### src/rtl/timekeeper_core.sv
// Timekeeper core: prescaled 24-hour BCD clock with a set-mode FSM, 12/24-hour
// display mapping and a single daily alarm. Everything runs on CLOCK_50.
module timekeeper_core #(
    parameter int unsigned CLK_HZ   = 50000000,
    parameter int unsigned TICK_HZ  = 1,
    parameter bit          ALARM_EN = 1'b1
) (
    input  logic       CLOCK_50,
    input  logic       reset,
    input  logic       mode_p,
    input  logic       inc_p,
    input  logic       alarm_sel,
    input  logic       h12,
    input  logic       alarm_ack,
    output logic       tick,
    output logic [7:0] sec_bcd,
    output logic [7:0] min_bcd,
    output logic [7:0] hour_bcd,
    output logic       pm,
    output logic [1:0] state,
    output logic       alarm,
    output logic       day_carry
);

    localparam int unsigned DIV = CLK_HZ / TICK_HZ;
    localparam int unsigned PW  = (DIV > 1) ? $clog2(DIV) : 1;
    localparam logic [PW-1:0] PRE_MAX = PW'(DIV - 1);

    typedef enum logic [1:0] {
        StRun     = 2'd0,
        StSetSec  = 2'd1,
        StSetMin  = 2'd2,
        StSetHour = 2'd3
    } state_e;

    // BCD increment that wraps to 00 after max, with no carry out.
    function automatic logic [7:0] bcd_inc(input logic [7:0] v, input logic [7:0] max);
        if (v == max) return 8'h00;
        if (v[3:0] == 4'd9) return {v[7:4] + 4'd1, 4'd0};
        return {v[7:4], v[3:0] + 4'd1};
    endfunction

    // 24-hour BCD to 12-hour BCD: 00 -> 12, 13..23 -> 01..11.
    function automatic logic [7:0] hour_to_12(input logic [7:0] h);
        logic [4:0] bin;
        logic [4:0] v;
        bin = 5'(h[7:4]) * 5'd10 + 5'(h[3:0]);
        if (bin == 5'd0) begin
            v = 5'd12;
        end else if (bin > 5'd12) begin
            v = bin - 5'd12;
        end else begin
            v = bin;
        end
        if (v >= 5'd10) return {4'd1, 4'(v - 5'd10)};
        return {4'd0, v[3:0]};
    endfunction

    logic [PW-1:0] pre_q, pre_d;
    state_e        state_q, state_d;
    logic [7:0]    sec_q, sec_d, min_q, min_d, hour_q, hour_d;
    logic [7:0]    alarm_min_q, alarm_min_d, alarm_hour_q, alarm_hour_d;
    logic          alarm_q, alarm_d;

    logic       run_tick, sec_wrap, min_wrap, match;
    logic [7:0] sec_inc, min_inc, hour_inc;
    logic [7:0] sec_t, min_t, hour_t;
    logic       show_alarm;
    logic [7:0] disp_hour;

    // Time base and run-mode counter chain, including the value after the next tick.
    always_comb begin
        tick      = (pre_q == PRE_MAX);
        pre_d     = tick ? '0 : pre_q + PW'(1);
        run_tick  = tick && (state_q == StRun);
        sec_inc   = bcd_inc(sec_q, 8'h59);
        min_inc   = bcd_inc(min_q, 8'h59);
        hour_inc  = bcd_inc(hour_q, 8'h23);
        sec_wrap  = (sec_q == 8'h59);
        min_wrap  = (min_q == 8'h59);
        sec_t     = sec_inc;
        min_t     = sec_wrap ? min_inc : min_q;
        hour_t    = (sec_wrap && min_wrap) ? hour_inc : hour_q;
        day_carry = run_tick && sec_wrap && min_wrap && (hour_q == 8'h23);
        match     = ALARM_EN && run_tick && (sec_t == 8'h00) &&
                    (min_t == alarm_min_q) && (hour_t == alarm_hour_q);
    end

    // Next-state: mode stepping (wins over inc), field edits, run-mode ticking, alarm flag.
    always_comb begin
        state_d      = state_q;
        sec_d        = sec_q;
        min_d        = min_q;
        hour_d       = hour_q;
        alarm_min_d  = alarm_min_q;
        alarm_hour_d = alarm_hour_q;

        if (run_tick) begin
            sec_d  = sec_t;
            min_d  = min_t;
            hour_d = hour_t;
        end

        if (mode_p) begin
            unique case (state_q)
                StRun:     state_d = StSetSec;
                StSetSec:  state_d = StSetMin;
                StSetMin:  state_d = StSetHour;
                StSetHour: state_d = StRun;
                default:   state_d = StRun;
            endcase
        end else if (inc_p) begin
            unique case (state_q)
                StSetSec: begin
                    if (!alarm_sel) sec_d = sec_inc;
                end
                StSetMin: begin
                    if (alarm_sel) alarm_min_d = bcd_inc(alarm_min_q, 8'h59);
                    else           min_d = min_inc;
                end
                StSetHour: begin
                    if (alarm_sel) alarm_hour_d = bcd_inc(alarm_hour_q, 8'h23);
                    else           hour_d = hour_inc;
                end
                default: ;
            endcase
        end

        // A match on the same cycle as an ack keeps the flag set.
        alarm_d = alarm_q;
        if (alarm_ack) alarm_d = 1'b0;
        if (match)     alarm_d = 1'b1;
    end

    // State registers with asynchronous reset to 00:00:00, alarm 07:00, RUN.
    always_ff @(posedge CLOCK_50 or posedge reset) begin
        if (reset) begin
            pre_q        <= '0;
            state_q      <= StRun;
            sec_q        <= 8'h00;
            min_q        <= 8'h00;
            hour_q       <= 8'h00;
            alarm_min_q  <= 8'h00;
            alarm_hour_q <= 8'h07;
            alarm_q      <= 1'b0;
        end else begin
            pre_q        <= pre_d;
            state_q      <= state_d;
            sec_q        <= sec_d;
            min_q        <= min_d;
            hour_q       <= hour_d;
            alarm_min_q  <= alarm_min_d;
            alarm_hour_q <= alarm_hour_d;
            alarm_q      <= alarm_d;
        end
    end

    // Display path: alarm registers while editing them, optional 12-hour mapping.
    always_comb begin
        show_alarm = alarm_sel && (state_q != StRun);
        disp_hour  = show_alarm ? alarm_hour_q : hour_q;
        sec_bcd    = show_alarm ? 8'h00 : sec_q;
        min_bcd    = show_alarm ? alarm_min_q : min_q;
        hour_bcd   = h12 ? hour_to_12(disp_hour) : disp_hour;
        pm         = (disp_hour >= 8'h12);
        state      = state_q;
        alarm      = ALARM_EN ? alarm_q : 1'b0;
    end

endmodule
### config.mk
export PLATFORM = ihp-sg13g2
export DESIGN_NAME = timekeeper_core
export DESIGN_NICKNAME = d
export VERILOG_FILES = /design/src/rtl/timekeeper_core.sv
export SDC_FILE = /design/constraint.sdc
export NUM_CORES = 1
export LEC_CHECK = 0
export BUFFER_PORTS_ARGS = -buffer_cell sg13g2_buf_2
export CORE_UTILIZATION = 60
export DETAILED_ROUTE_END_ITERATION = 10
export GPL_TIMING_DRIVEN = 0
export PLACE_DENSITY = 0.9
export RECOVER_POWER = 50
export SYNTH_ARGS = -nofsm -noshare
export SYNTH_HDL_FRONTEND = slang
export SYNTH_SLANG_ARGS = --single-unit
### constraint.sdc
create_clock -name CLOCK_50 -period 2.4 [get_ports CLOCK_50]
set_clock_uncertainty 0.05 [all_clocks]
set_input_delay 0.36 -clock CLOCK_50 [delete_from_list [all_inputs] [get_ports CLOCK_50]]
set_output_delay 0.36 -clock CLOCK_50 [all_outputs]
set_load 0.02 [all_outputs]
### ihp-sg13g2_excerpts/config.mk
# Some lines of ihp-sg13g2/config.mk
# The design's config.mk overrides what is set with ?=.
export DONT_USE_CELLS += \
sg13g2_lgcp_1 \
sg13g2_sighold \
sg13g2_slgcp_1 \
sg13g2_dfrbp_2
export CORE_MARGIN ?= 17.5
export PLACE_DENSITY ?= 0.65
export MIN_ROUTING_LAYER    ?= Metal2
export MAX_ROUTING_LAYER    ?= Metal5
### ihp-sg13g2_excerpts/tech.lef
# Some lines of ihp-sg13g2/lef/sg13g2_tech.lef
LAYER Metal1
  TYPE ROUTING ;
  DIRECTION HORIZONTAL ;
  PITCH 0.42 ;
  WIDTH 0.16 ;
END Metal1
LAYER Metal2
  TYPE ROUTING ;
  DIRECTION VERTICAL ;
  PITCH 0.48 ;
  WIDTH 0.20 ;
END Metal2
LAYER Metal3
  TYPE ROUTING ;
  DIRECTION HORIZONTAL ;
  PITCH 0.42 ;
  WIDTH 0.20 ;
END Metal3
LAYER Metal4
  TYPE ROUTING ;
  DIRECTION VERTICAL ;
  PITCH 0.48 ;
  WIDTH 0.20 ;
END Metal4
LAYER Metal5
  TYPE ROUTING ;
  DIRECTION HORIZONTAL ;
  PITCH 0.42 ;
  WIDTH 0.20 ;
END Metal5
# Some lines of ihp-sg13g2/lef/sg13g2_stdcell.lef
SITE CoreSite
  CLASS CORE ;
  SIZE 0.48 BY 3.78 ;
END CoreSite
### ihp-sg13g2_excerpts/setRC.tcl
# Some lines of ihp-sg13g2/setRC.tcl
# Resistance in kohm and capacitance in pF, per um of wire. Final timing uses extracted values instead.
set_layer_rc -layer Metal2 -resistance 2.53519E-03 -capacitance 1.69121E-04
set_layer_rc -layer Metal3 -resistance 1.54329E-03 -capacitance 1.82832E-04
set_layer_rc -layer Metal4 -resistance 6.31424E-04 -capacitance 1.66454E-04
set_layer_rc -layer Metal5 -resistance 6.84051E-04 -capacitance 8.57431E-05
set_wire_rc -signal -resistance 2.07259E-03 -capacitance 1.73072E-04
set_wire_rc -clock -resistance 2.48603E-03 -capacitance 1.44812E-04
### ihp-sg13g2_excerpts/cells.lib
/* An excerpt, not the whole library; the values are those that the flow read. Cells: for some kinds
   of gate, the type with the most total area after synthesis (run 1). Some cells of the worst setup
   path after layout (run 1) are included. Delay tables are given for some arcs of that path, cut to
   the rows and columns near its slews and loads. Further tables are examples, with their first few
   index points only. Everything else is left out. */
/* ihp-sg13g2/lib/sg13g2_stdcell_typ_1p20V_25C.lib */
library (sg13g2_stdcell_typ_1p20V_25C) {
  delay_model : table_lookup;
  capacitive_load_unit (1,pf);
  leakage_power_unit : "1pW";
  time_unit : "1ns";
  voltage_unit : "1V";
  nom_temperature : 25;
  nom_voltage : 1.2;
  operating_conditions (sg13g2_stdcell_typ_1p20V_25C) {
    process : 1;
    temperature : 25;
    voltage : 1.2;
  }
  lu_table_template (TIMING_DELAY_7x7ds1) {
    variable_1 : input_net_transition;
    variable_2 : total_output_net_capacitance;
  }
  power_lut_template (passive_POWER_7x1ds1) {
    variable_1 : input_transition_time;
  }
  cell (sg13g2_a21oi_1) {
    area : 9.072;
    pin (Y) {
      direction : "output";
      function : "!((A1*A2)+B1)";
      timing () {
        related_pin : "A1";
        timing_sense : negative_unate;
        timing_type : combinational;
        cell_rise (TIMING_DELAY_7x7ds1) {
          index_1 ("0.0186, 0.0966");
          index_2 ("0.001, 0.0234");
          values ( \
            "0.0469102, 0.178703", \
            "0.0726478, 0.211162" \
          );
        }
      }
    }
    pin (A1) {
      direction : "input";
      capacitance : 0.00301392;
      rise_capacitance : 0.00298592;
      fall_capacitance : 0.00304192;
    }
    pin (A2) {
      direction : "input";
      capacitance : 0.00304949;
      rise_capacitance : 0.00309582;
      fall_capacitance : 0.00300316;
    }
    pin (B1) {
      direction : "input";
      capacitance : 0.00287829;
      rise_capacitance : 0.0029488;
      fall_capacitance : 0.00280779;
    }
  }
  cell (sg13g2_buf_8) {
    area : 23.5872;
    pin (X) {
      direction : "output";
      function : "A";
      timing () {
        related_pin : "A";
        timing_sense : positive_unate;
        timing_type : combinational;
        cell_rise (TIMING_DELAY_7x7ds1) {
          index_1 ("0.0186, 0.0966");
          index_2 ("0.001, 0.1872");
          values ( \
            "0.0558704, 0.128711", \
            "0.0936785, 0.167695" \
          );
        }
      }
    }
    pin (A) {
      direction : "input";
      capacitance : 0.00856578;
      rise_capacitance : 0.00870885;
      fall_capacitance : 0.00842272;
    }
  }
  cell (sg13g2_dfrbpq_1) {
    area : 48.9888;
    cell_leakage_power : 510.516;
    pin (Q) {
      direction : "output";
      function : "IQ";
    }
    pin (CLK) {
      direction : "input";
      capacitance : 0.00276968;
      rise_capacitance : 0.00296935;
      fall_capacitance : 0.00253673;
      internal_power () {
        rise_power (passive_POWER_7x1ds1) {
          index_1 ("0.0186, 0.0966, 0.174");
          values ( \
            "0.0110468, 0.0106605, 0.0106869" \
          );
        }
      }
    }
    pin (D) {
      direction : "input";
      capacitance : 0.00141962;
      rise_capacitance : 0.00140953;
      fall_capacitance : 0.00142972;
    }
    pin (RESET_B) {
      direction : "input";
      capacitance : 0.00508666;
      rise_capacitance : 0.00509659;
      fall_capacitance : 0.00507838;
    }
    ff (IQ,IQN) {
      clear : "RESET_B'";
      clocked_on : "CLK";
      next_state : "D";
    }
  }
  cell (sg13g2_dfrbpq_2) {
    area : 50.8032;
    pin (Q) {
      direction : "output";
      function : "IQ";
      timing () {
        related_pin : "CLK";
        timing_sense : non_unate;
        timing_type : rising_edge;
        cell_fall (TIMING_DELAY_7x7ds1) {
          index_1 ("0.0186, 0.0966");
          index_2 ("0.001, 0.0468");
          values ( \
            "0.166796, 0.229169", \
            "0.204373, 0.266674" \
          );
        }
      }
    }
    pin (CLK) {
      direction : "input";
      capacitance : 0.00277906;
      rise_capacitance : 0.00297907;
      fall_capacitance : 0.00254571;
    }
    pin (D) {
      direction : "input";
      capacitance : 0.00142328;
      rise_capacitance : 0.00141333;
      fall_capacitance : 0.00143324;
    }
    pin (RESET_B) {
      direction : "input";
      capacitance : 0.00513072;
      rise_capacitance : 0.00514108;
      fall_capacitance : 0.00512209;
    }
    ff (IQ,IQN) {
      clear : "RESET_B'";
      clocked_on : "CLK";
      next_state : "D";
    }
  }
  cell (sg13g2_mux2_1) {
    area : 18.144;
    cell_leakage_power : 246.339;
    pin (X) {
      direction : "output";
      function : "(!S*A0)+(S*A1)";
    }
    pin (A0) {
      direction : "input";
      capacitance : 0.00278055;
      rise_capacitance : 0.00282301;
      fall_capacitance : 0.00273808;
    }
    pin (A1) {
      direction : "input";
      capacitance : 0.00288461;
      rise_capacitance : 0.0029269;
      fall_capacitance : 0.00284232;
    }
    pin (S) {
      direction : "input";
      capacitance : 0.00505031;
      rise_capacitance : 0.00509659;
      fall_capacitance : 0.00500403;
    }
  }
  cell (sg13g2_nor2_1) {
    area : 7.2576;
    cell_leakage_power : 82.9235;
    pin (Y) {
      direction : "output";
      function : "!(A+B)";
    }
    pin (A) {
      direction : "input";
      capacitance : 0.00304068;
      rise_capacitance : 0.00301218;
      fall_capacitance : 0.00306918;
    }
    pin (B) {
      direction : "input";
      capacitance : 0.00291906;
      rise_capacitance : 0.00299277;
      fall_capacitance : 0.00284534;
    }
  }
  cell (sg13g2_nor4_2) {
    area : 21.7728;
    pin (Y) {
      direction : "output";
      function : "!(A+B+C+D)";
      timing () {
        related_pin : "D";
        timing_sense : negative_unate;
        timing_type : combinational;
        cell_rise (TIMING_DELAY_7x7ds1) {
          index_1 ("0.0186, 0.0966");
          index_2 ("0.001, 0.0468");
          values ( \
            "0.0622659, 0.339914", \
            "0.0865372, 0.365531" \
          );
        }
      }
    }
    pin (A) {
      direction : "input";
      capacitance : 0.00575888;
      rise_capacitance : 0.00569235;
      fall_capacitance : 0.0058254;
    }
    pin (B) {
      direction : "input";
      capacitance : 0.00571716;
      rise_capacitance : 0.00569981;
      fall_capacitance : 0.0057345;
    }
    pin (C) {
      direction : "input";
      capacitance : 0.00567206;
      rise_capacitance : 0.00570015;
      fall_capacitance : 0.00564397;
    }
    pin (D) {
      direction : "input";
      capacitance : 0.00553397;
      rise_capacitance : 0.00571868;
      fall_capacitance : 0.00534926;
    }
  }
  cell (sg13g2_o21ai_1) {
    area : 9.072;
    pin (Y) {
      direction : "output";
      function : "!((A1+A2)*B1)";
      timing () {
        related_pin : "A1";
        timing_sense : negative_unate;
        timing_type : combinational;
        cell_rise (TIMING_DELAY_7x7ds1) {
          index_1 ("0.0186, 0.0966, 0.174");
          index_2 ("0.001, 0.0234, 0.039");
          values ( \
            "0.0668415, 0.223627, 0.330984", \
            "0.0953483, 0.256032, 0.363672", \
            "0.113884, 0.283765, 0.391799" \
          );
        }
      }
    }
    pin (A1) {
      direction : "input";
      capacitance : 0.00337155;
      rise_capacitance : 0.00346418;
      fall_capacitance : 0.00327892;
    }
    pin (A2) {
      direction : "input";
      capacitance : 0.0033406;
      rise_capacitance : 0.00352754;
      fall_capacitance : 0.00315366;
    }
    pin (B1) {
      direction : "input";
      capacitance : 0.00320963;
      rise_capacitance : 0.00329962;
      fall_capacitance : 0.00311964;
    }
  }
  cell (sg13g2_xnor2_1) {
    area : 14.5152;
    cell_leakage_power : 194.767;
    pin (Y) {
      direction : "output";
      function : "!(A^B)";
    }
    pin (A) {
      direction : "input";
      capacitance : 0.00562179;
      rise_capacitance : 0.00565498;
      fall_capacitance : 0.0055886;
    }
    pin (B) {
      direction : "input";
      capacitance : 0.00508831;
      rise_capacitance : 0.00510961;
      fall_capacitance : 0.00506701;
    }
  }
}
# [Use of the excerpt's cells after synthesis (run 1)]
[synth_cells_by_type] cell="dfrbpq_1" count=69 total_area_um2=3380.2
[synth_cells_by_type] cell="xnor2_1" count=51 total_area_um2=740.3
[synth_cells_by_type] cell="mux2_1" count=27 total_area_um2=489.9
[synth_cells_by_type] cell="nor2_1" count=50 total_area_um2=362.9
[synth_cells_by_type] cell="o21ai_1" count=35 total_area_um2=317.5
[synth_cells_by_type] cell="a21oi_1" count=19 total_area_um2=172.4
[synth_cells_by_type] cell="buf_8" count=5 total_area_um2=117.9
[synth_cells_by_type] cell="nor4_2" count=3 total_area_um2=65.3
[synth_cells_by_type] cell="other types (27)" count=316 total_area_um2=3106.0
[synth_cells_by_type] cell="total" count=575 total_area_um2=8752.4

# [Worst setup path after layout (run 1), arc by arc]
# Loads are pin plus wire capacitance. Wire resistance can move a delay away from a plain table lookup.
[layout_launch] path_type="reg2out" launch_clock_arrival_ns=0.3278
[layout_arcs] cell="dfrbpq_2" pins="CLK to Q" edges="rise to fall" wire_delay_in_ns=0.0000 input_slew_ns=0.0332 load_cap_pF=0.0114 cell_delay_ns=0.1879
[layout_arcs] cell="o21ai_1" pins="A1 to Y" edges="fall to rise" wire_delay_in_ns=0.0001 input_slew_ns=0.0309 load_cap_pF=0.0084 cell_delay_ns=0.1230
[layout_arcs] cell="buf_4" pins="A to X" edges="rise to rise" wire_delay_in_ns=0.0001 input_slew_ns=0.1152 load_cap_pF=0.0511 cell_delay_ns=0.1610
[layout_arcs] cell="buf_8" pins="A to X" edges="rise to rise" wire_delay_in_ns=0.0008 input_slew_ns=0.0679 load_cap_pF=0.0338 cell_delay_ns=0.0926
[layout_arcs] cell="buf_16" pins="A to X" edges="rise to rise" wire_delay_in_ns=0.0005 input_slew_ns=0.0314 load_cap_pF=0.0460 cell_delay_ns=0.0707
[layout_arcs] cell="nand2b_1" pins="B to Y" edges="rise to fall" wire_delay_in_ns=0.0014 input_slew_ns=0.0254 load_cap_pF=0.0050 cell_delay_ns=0.0568
[layout_arcs] cell="a221oi_1" pins="C1 to Y" edges="fall to rise" wire_delay_in_ns=0.0001 input_slew_ns=0.0432 load_cap_pF=0.0060 cell_delay_ns=0.1076
[layout_arcs] cell="a221oi_1" pins="C1 to Y" edges="rise to fall" wire_delay_in_ns=0.0001 input_slew_ns=0.1437 load_cap_pF=0.0032 cell_delay_ns=0.0668
[layout_arcs] cell="buf_2" pins="A to X" edges="fall to fall" wire_delay_in_ns=0.0000 input_slew_ns=0.0827 load_cap_pF=0.0142 cell_delay_ns=0.1087
[layout_arcs] cell="buf_1" pins="A to X" edges="fall to fall" wire_delay_in_ns=0.0003 input_slew_ns=0.0354 load_cap_pF=0.0070 cell_delay_ns=0.0745
[layout_arcs] cell="xnor2_1" pins="B to Y" edges="fall to fall" wire_delay_in_ns=0.0001 input_slew_ns=0.0311 load_cap_pF=0.0165 cell_delay_ns=0.1404
[layout_arcs] cell="buf_2" pins="A to X" edges="fall to fall" wire_delay_in_ns=0.0001 input_slew_ns=0.1233 load_cap_pF=0.0110 cell_delay_ns=0.1194
[layout_arcs] cell="a21oi_1" pins="A1 to Y" edges="fall to rise" wire_delay_in_ns=0.0001 input_slew_ns=0.0326 load_cap_pF=0.0041 cell_delay_ns=0.0698
[layout_arcs] cell="a22oi_1" pins="A2 to Y" edges="rise to fall" wire_delay_in_ns=0.0000 input_slew_ns=0.0637 load_cap_pF=0.0070 cell_delay_ns=0.0922
[layout_arcs] cell="nor4_2" pins="D to Y" edges="fall to rise" wire_delay_in_ns=0.0001 input_slew_ns=0.0676 load_cap_pF=0.0033 cell_delay_ns=0.0917
[layout_arcs] cell="buf_2" pins="A to X" edges="rise to rise" wire_delay_in_ns=0.0000 input_slew_ns=0.0945 load_cap_pF=0.0234 cell_delay_ns=0.1272
[layout_path_end] arrival_ns=2.0220 required_time_ns=1.9900 setup_slack_ns=-0.0320

==> qor.yml, run 1 <==
gp_congestion: 0.480
grtUsageTotal_pct: 10.2
finalSetupViolations: 4
metal4_wirelength_um: 1890
p_sw_share_pct: 31.4
p_int_w: 0.00316
crit_arrival_ps: 2020
grt-ovfl-total: 0
status: "complete, but fails checks"
portBuffers: 36
ios: 37
power_switching_w: 0.00144
netlist-cell-type-count: 35
startpoint_type: "register"
rsz0062_at_grt: "yes"
synth_common_cells: "dfrbpq_1 (69), xnor2_1 (51), nor2_1 (50), nand2_1 (48), buf_1 (36)"
min_path_type: "input port to register"
p_leak_nw: 322
sequentialPowerShare_pct: 40.2
place_area_um2: 9360
wl_um: 18300
hold_viol: 0
worstPathRequired_ps: 1990
worst_pin_slew_ps: 407
cts_tree: "done"
fp-row-count: 31
syn_nets: 582
htreeDepth: 4
drt-metal2-wl_um: 9440
drt_iter0_markers: 452
synth.most_common_cell: "dfrbpq_1"
rr_worst_depth: 12
synth_area_per_cell_um2: 15.2
min_period_ps: 2430
relSlewSlack_pct: 83.8
hold_depth: 2
fp.coreArea_um2: 14100
r2r_start: "sec_q[2]$_DFF_PP0_"
seq_area_frac_synth_pct: 38.6
dieArea_um2: 24300
setup_slack_ps: -32.0
cp_max_fo: 8
p_comb_share_pct: 41.3
final.setup.tns_ps: -87.6
viasPerCell: 6.66
clk_pin_slew_ps: 30
worstReg2RegEnd: "alarm$_DFFE_PP0P_"
initial_core_util_pct: 62.0
finalCritPeriodShare_pct: 101
grt_pass1_vias: 4407
endpoint_kind: "output pin"
via_count: 4697
hpwl_um: 12800
synth_area_leaders: "dfrbpq_1 (39%), xnor2_1 (8.5%), mux2_1 (5.6%), xor2_1 (5.5%), nor2_1 (4.1%)"
nWellTaps: 0
syn_area_um2: 8750
die_w_um: 156
slew_viol_final: 0
yosys_register_bits: 69
dieHeight_um: 156
max_freq_mhz: 411
cts-buffers-inserted: 17
cts_num_sinks: 69
power_frac_clock_pct: 18.5
top_layer_used: "Metal5"
clk_latency_ps: 330
rrSetupSlack_ps: 240
dominantRegCellSynth: "dfrbpq_1"
whs_endpoint: "state[0]$_DFFE_PP0P_"
ir_drop_mv: 6.04
drive_above_1_share_pct: 16.5
clock-root-buffer: "buf_4"
violations: "fanout limit, setup timing"
route.metal3.wl_um: 6860
drtAntennaViolNets: 0
synth_top_area_cell: "dfrbpq_1"
finalNonFillerCells: 705
antenna_found_initial: 0
grt_max_degree: 17
min-delay-start: "mode_p"
dp_cells: 649
ys_warn_count: 1
drc: 0
synth_top_area_share_pct: 38.6
wire_per_inst_um: 25.9
fill_cells: 602
maxCapViolations: 0
grt_first_pass_wirelength_um: 28600
critPathKind: "register to output pin"
clockBufferDepth: 2
antennaDiodeCount: 0
area_growth_pct: 16.9
nets: 703
p_per_area_nw_per_um2: 450
drv_fanout: 1
dr.pass1.iters: 5
syn_inst: 575
stdcell_area_um2: 10200
worst max-delay path: stages (launching register included):
cell      delay [ps]
dfrbpq_2         190
o21ai_1          120
buf_4            160
buf_8             90
buf_16            70
nand2b_1          60
a221oi_1         110
a221oi_1          70
buf_2            110
buf_1             70
xnor2_1          140
buf_2            120
a21oi_1           70
a22oi_1           90
nor4_2            90
buf_2            130
layer usage:
| metal | track usage, % | vias up |
|---|---|---|
| Metal5 | 0 | - |
| Metal4 | 0.959 | 12 |
| Metal3 | 13.3 | 319 |
| Metal2 | 28.3 | 2124 |
| Metal1 | - | 2242 |
final cells by class:
| type | count | area, um^2 | area share, % |
|---|---|---|---|
| inverters | 18 | 98.0 | 0.957 |
| clock buffers | 17 | 392 | 3.83 |
| multi-input cells | 436 | 4840 | 47.3 |
| plain buffers | 49 | 443 | 4.33 |
| flip-flops and latches | 69 | 3390 | 33.1 |
| clock inverters | 11 | 59.9 | 0.585 |
| repair buffers | 105 | 1020 | 9.93 |
registers in the layout (all words and copies together) (netlist names):
name,flops
alarm_min_q,8
pre_q,26
sec_q,8
state,2
min_q,8
alarm,1
alarm_hour_q,8
hour_q,8
power by group through the flow:
stage                     clock network (W)  registers, W  logic [W]
final                              0.000849       0.00185    0.00190
after floorplan                           0       0.00185    0.00117
after global placement                    0       0.00186    0.00146
after CTS                          0.000859       0.00185    0.00178
after detailed placement                  0       0.00186    0.00159
after global routing               0.000920       0.00186    0.00205
cells in the final DEF, fill, tap and decap left out, drive strengths merged, types with 21 or more instances in the layout:
master and count:
xor2 33, dfrbpq 69, nand2 48, xnor2 51, inv 29, buf 171, a21oi 22, nor2 52
and2 21, mux2 29, o21ai 35, nand3 28
metrics by stage:
stage	utilization [%]	hold slack, ps	power (W)	worst slack [ps]
after detailed placement	66.3	240	0.00345	-242
after CTS	71.6	118	0.00448	-69.3
after floorplan	-	209	0.00302	291
final	72.5	140	0.00460	-32.0
after global routing	72.5	118	0.00483	-159
after global placement	64.3	219	0.00331	34.6
repair_timing:
action | in CTS | in global routing
setup endpoints to repair | 15 | 13
hold buffers | 0 | 0
hold endpoints to repair | 0 | 0
resized for setup | 27 | 29
setup buffers | 24 | 9
pin swaps | 13 | 12
cells by family after synthesis:
kind of cell / count (synthesis) / synth area share, %
DFF: 69 / 38.6
xor gates and xnor gates: 84 / 13.9
buffers and inverters: 70 / 6.78
and+or+nand+nor: 250 / 26.3
muxes: 29 / 6.05
AOI/OAI and AO/OA: 73 / 8.33
how the worst max path moves through the flow:
| stage | startpoint | endpoint | cells past startpoint |
|---|---|---|---|
| floorplan | state[1]$_DFFE_PP0P_ | hour_bcd[1] | 11 |
| global placement | alarm_sel | hour_bcd[1] | 11 |
| detailed placement | state[1]$_DFFE_PP0P_ | hour_bcd[1] | 14 |
| CTS | state[1]$_DFFE_PP0P_ | hour_bcd[1] | 13 |
| global route | state[0]$_DFFE_PP0P_ | hour_bcd[3] | 13 |
| finish | state[0]$_DFFE_PP0P_ | hour_bcd[1] | 15 |
(Power assumes the default switching activity.)
==> run 2: changes to the inputs <==
Settings changed: BUFFER_PORTS_ARGS -buffer_cell sg13g2_buf_2 to not set, DONT_BUFFER_PORTS set to 1, PLACE_DENSITY 0.9 to 0.87.
==> qor.yml, run 2 (synthesized netlist as in run 1, its figures left out) <==
clk_latency_ps: 340
portBuffers: 0
cp_cell_sequence: "buf_1, buf_2, nand2_1, nand2_1, nand3_1, a221oi_1, xor2_1, buf_2, mux2_1, a22oi_1, nor4_2"
wire_per_inst_um: 26.0
viasPerCell: 6.67
regMostFlops: "pre_q"
maxCapViolations: 0
groute.layer.metal4.usage_pct: 0.489
grt_first_pass_wirelength_um: 27600
drv_fanout: 1
cts_num_sinks: 69
antenna_found_initial: 0
htreeDepth: 4
final_cell_mix: "buf_1 (87), dfrbpq_1 (68), xnor2_1 (51)"
grtUsageTotal_pct: 9.89
relSlewSlack_pct: 82.7
grt-ovfl-total: 0
fp.coreArea_um2: 14100
rsz0062_at_grt: "yes"
min_period_ps: 2670
finalCritPeriodShare_pct: 111
finalNonFillerCells: 666
final.setup.tns_ps: -880
dieHeight_um: 156
wl_um: 17300
hold_viol: 0
cp_max_fo: 8
ir_drop_mv: 5.18
p_leak_nw: 337
clock-root-buffer: "buf_4"
drc: 0
crit_slowest_cell: "nor4_2"
gp_congestion: 0.479
metal2_usage_pct: 27.5
grt_max_degree: 17
drt_iter0_markers: 353
initial_core_util_pct: 62.0
multiInputGateArea_um2: 4830
dieArea_um2: 24300
nets: 664
cpPeakStageDelay_ps: 260
largest_reg_flops: 26
critPathKind: "register to output pin"
drive_above_1_share_pct: 10.2
final_common_cell: "buf_1"
ios: 37
hold_slack_ps: 45.8
dp_cells: 612
r2r_start: "sec_q[2]$_DFF_PP0_"
cts-buffers-inserted: 17
top_usage_layer: "Metal2"
clockBufferDepth: 2
worstPathRequired_ps: 1990
nWellTaps: 0
slew_viol_final: 0
min-delay-start: "mode_p"
use_metal3_pct: 13.3
dr.pass1.iters: 4
drtAntennaViolNets: 0
fp-row-count: 31
violations: "fanout limit, setup timing"
status: "complete, but fails checks"
power.total_w: 0.00446
clk_pin_slew_ps: 30
antennaDiodeCount: 0
via_count: 4440
post-route-util_pct: 69.3
cts_tree: "done"
rrSetupSlack_ps: 170
p_per_area_nw_per_um2: 456
die_w_um: 156
finalSetupViolations: 4
endpoint_kind: "output pin"
grt_pass1_vias: 4218
startpoint: "hour_q[5]$_DFF_PP0_"
crit_arrival_ps: 2260
startpoint_type: "register"
hpwl_um: 12300
setup_slack_ps: -266
worst_pin_slew_ps: 434
max_freq_mhz: 375
min_path_type: "input port to register"
final-seq-area_um2: 3380
area_growth_pct: 11.8
fill_cells: 641
-- run 2: cell types whose count changed in the layout (fill, tap and decap cells not counted), sizes merged --
cell,delta
buf,-39
-- run 2: through the flow --
| stage | setup WS (ps) | cell area (um^2) |
|---|---|---|
| CTS | -162 | 9760 |
| global placement | 111 | 8750 |
| global route | -368 | 9780 |
| detailed placement | -311 | 9020 |
| finish | -266 | 9780 |
| floorplan | 291 | 8750 |
-- run 2: layout make-up --
type / count / share of cell area, %
timing repair buffer: 64 / 5.56
buffer: 51 / 4.82
inverter: 18 / 1.00
clock buffer: 17 / 4.01
sequential: 69 / 34.6
multi-input combinational: 436 / 49.4
clock inverter: 11 / 0.612
-- run 2: critical path: cells and delay by family (launching register included) --
kind / cells / cell delay (ps)
multiplexers: 1 / 100
buffers and inverters: 3 / 400
XOR/XNOR: 1 / 220
flip-flops: 1 / 220
AND/OR/NAND/NOR: 4 / 660
AO/OA/AOI/OAI: 2 / 330
-- run 2: layer usage --
metal / share of wire [%] / vias to the layer above / wire length (um)
Metal3: 38 / 230 / 6640
Metal4: 7.4 / 0 / 1280
Metal5: 0 / - / 0
Metal1: - / 2167 / -
Metal2: 54 / 2043 / 9370
-- run 2: repair_timing --
action / 4_1_cts / 5_1_grt
pin swaps: 15 / 8
endpoints found under the setup margin: 21 / 12
endpoints found under the hold margin: 0 / 0
setup buffers: 22 / 8
gates resized for setup: 25 / 10
hold buffers: 0 / 0
-- run 2: worst paths after layout --
| path | endpoint | depth (start not counted) |
|---|---|---|
| worst max-delay path | hour_bcd[1] | 11 |
| worst min-delay path | state[0]$_DFFE_PP0P_ | 1 |
| worst max register to register | alarm$_DFFE_PP0P_ | 11 |
| worst min register to register | pre_q[3]$_DFF_PP0_ | 1 |
| max in group asynchronous | sec_q[1]$_DFF_PP0_ | 5 |
| min in group asynchronous | pre_q[25]$_DFF_PP0_ | 2 |
-- run 2: report_power, final --
part / switching (W) / internal [W]
Clock: 0.000338 / 0.000516
Combinational: 0.000988 / 0.000753
Sequential: 0.0000863 / 0.00178
==> run 3: changes to the inputs <==
Clock period 2.4 ns to 3.34 ns, I/O delays scaled along.
==> qor.yml, run 3 (synthesized netlist as in run 1, its figures left out) <==
cts_num_sinks: 69
postCtsSetupBuffers: 0
min_period_ps: 3100
drt_iter0_markers: 425
setup_slack_ps: 243
max_freq_mhz: 323
wl_um: 16100
fp-row-count: 31
portBuffers: 0
drive_above_1_share_pct: 6.69
rsz0062_at_grt: "no"
clock-root-buffer: "buf_4"
viasPerCell: 6.59
fp.coreArea_um2: 14100
place_area_um2: 9020
grt-ovfl-total: 0
ios: 37
endpoint_kind: "output pin"
cpPeakStageDelay_ps: 260
status: "complete, but fails checks"
largest_reg_flops: 26
grt_max_degree: 17
dr.pass1.iters: 4
startpoint: "state[1]$_DFFE_PP0P_"
htreeDepth: 4
hold_viol: 0
path_common_cell: "buf_1"
p_leak_nw: 346
min_path_type: "input port to register"
use_metal3_pct: 12.7
relSlewSlack_pct: 79.5
gp_congestion: 0.479
post-place-ws_ps: 488
antenna_found_initial: 0
final_cell_mix: "buf_1 (77), dfrbpq_1 (69), xnor2_1 (51)"
die_w_um: 156
violations: "fanout limit"
cp_max_fo: 8
final_common_cell: "buf_1"
ctsResizeCount: 0
drv_fanout: 1
worstPathRequired_ps: 2790
final-seq-area_um2: 3380
grt_first_pass_wirelength_um: 26200
cp_cell_sequence: "buf_8, buf_1, o21ai_1, buf_4, buf_2, buf_1, nand3_1, a221oi_1, xor2_1, mux2_2, nor4_1, nor4_2"
ctsHoldBuffers: 0
metal2_usage_pct: 25.8
p_per_area_nw_per_um2: 321
clockBufferDepth: 2
slew_viol_final: 0
stdcell_area_um2: 9460
drc: 0
antennaDiodeCount: 0
grtUsageTotal_pct: 9.36
cts_tree: "done"
groute.layer.metal4.usage_pct: 0.526
nWellTaps: 0
via_count: 4237
grt_pass1_vias: 4047
final.setup.tns_ps: 0
min-delay-start: "mode_p"
ir_drop_mv: 3.67
dieHeight_um: 156
clk_latency_ps: 340
worst_pin_slew_ps: 514
clk_pin_slew_ps: 30
finalSetupViolations: 0
crit_family: "buffers and inverters"
hpwl_um: 12300
maxCapViolations: 0
finalCritPeriodShare_pct: 92.7
critPathKind: "register to output pin"
cts-buffers-inserted: 17
crit_slowest_cell: "xor2_1"
regMostFlops: "pre_q"
nets: 641
r2r_start: "sec_q[2]$_DFF_PP0_"
startpoint_type: "register"
dieArea_um2: 24300
multiInputGateArea_um2: 4770
wire_per_inst_um: 25.1
crit_arrival_ps: 2550
initial_core_util_pct: 62.0
drtAntennaViolNets: 0
crit_buf_inv: 5
area_growth_pct: 8.04
fill_cells: 681
top_usage_layer: "Metal2"
## run 3: final timing paths
check,end,slack (ps),cells past startpoint
min,state[0]$_DFFE_PP0P_,190,1
min reg2reg,pre_q[3]$_DFF_PP0_,240,1
max,hour_bcd[1],240,12
min in group asynchronous,pre_q[25]$_DFF_PP0_,390,2
max in group asynchronous,sec_q[1]$_DFF_PP0_,2010,5
max reg2reg,alarm$_DFFE_PP0P_,1100,11
## run 3: area by class of cell
type	count	share of cell area (%)
Multi-Input combinational cell	436	50.5
Sequential cell	69	35.7
Buffer	52	4.89
Clock buffer	17	4.14
Timing Repair Buffer	40	3.09
Inverter	18	1.04
Clock inverter	11	0.633
## run 3: per-stage QoR
| stage | util [%] | total power, W | hold WS [ps] | std cells |
|---|---|---|---|---|
| after global placement | 62.0 | 0.00232 | 219 | 575 |
| after floorplan | - | 0.00217 | 209 | 575 |
| final | 67.0 | 0.00303 | 187 | 643 |
| after CTS | 67.1 | 0.00302 | 174 | 640 |
| after detailed placement | 63.9 | 0.00240 | 238 | 612 |
| after global routing | 67.0 | 0.00320 | 156 | 643 |
## run 3: worst register-to-register path, stage by stage (launching register included)
cell and delay, ps:
dfrbpq_1 170, buf_4 80, nand2b_1 150, nor4_2 270, buf_8 140, buf_1 170
nand3_1 260, o21ai_1 200, and3_1 170, o21ai_1 70, nor4_1 230, a21o_1 170
## run 3: routing by layer
| layer | share of wire, % | wire length, um |
|---|---|---|
| Metal5 | 0.14 | 22 |
| Metal3 | 39 | 6310 |
| Metal4 | 7.2 | 1160 |
| Metal2 | 54 | 8630 |
## run 3: power by group
group	internal [W]	total, W	switching (W)
Combinational	0.000450	0.00108	0.000635
Clock	0.000371	0.000615	0.000244
Sequential	0.00127	0.00133	0.0000580
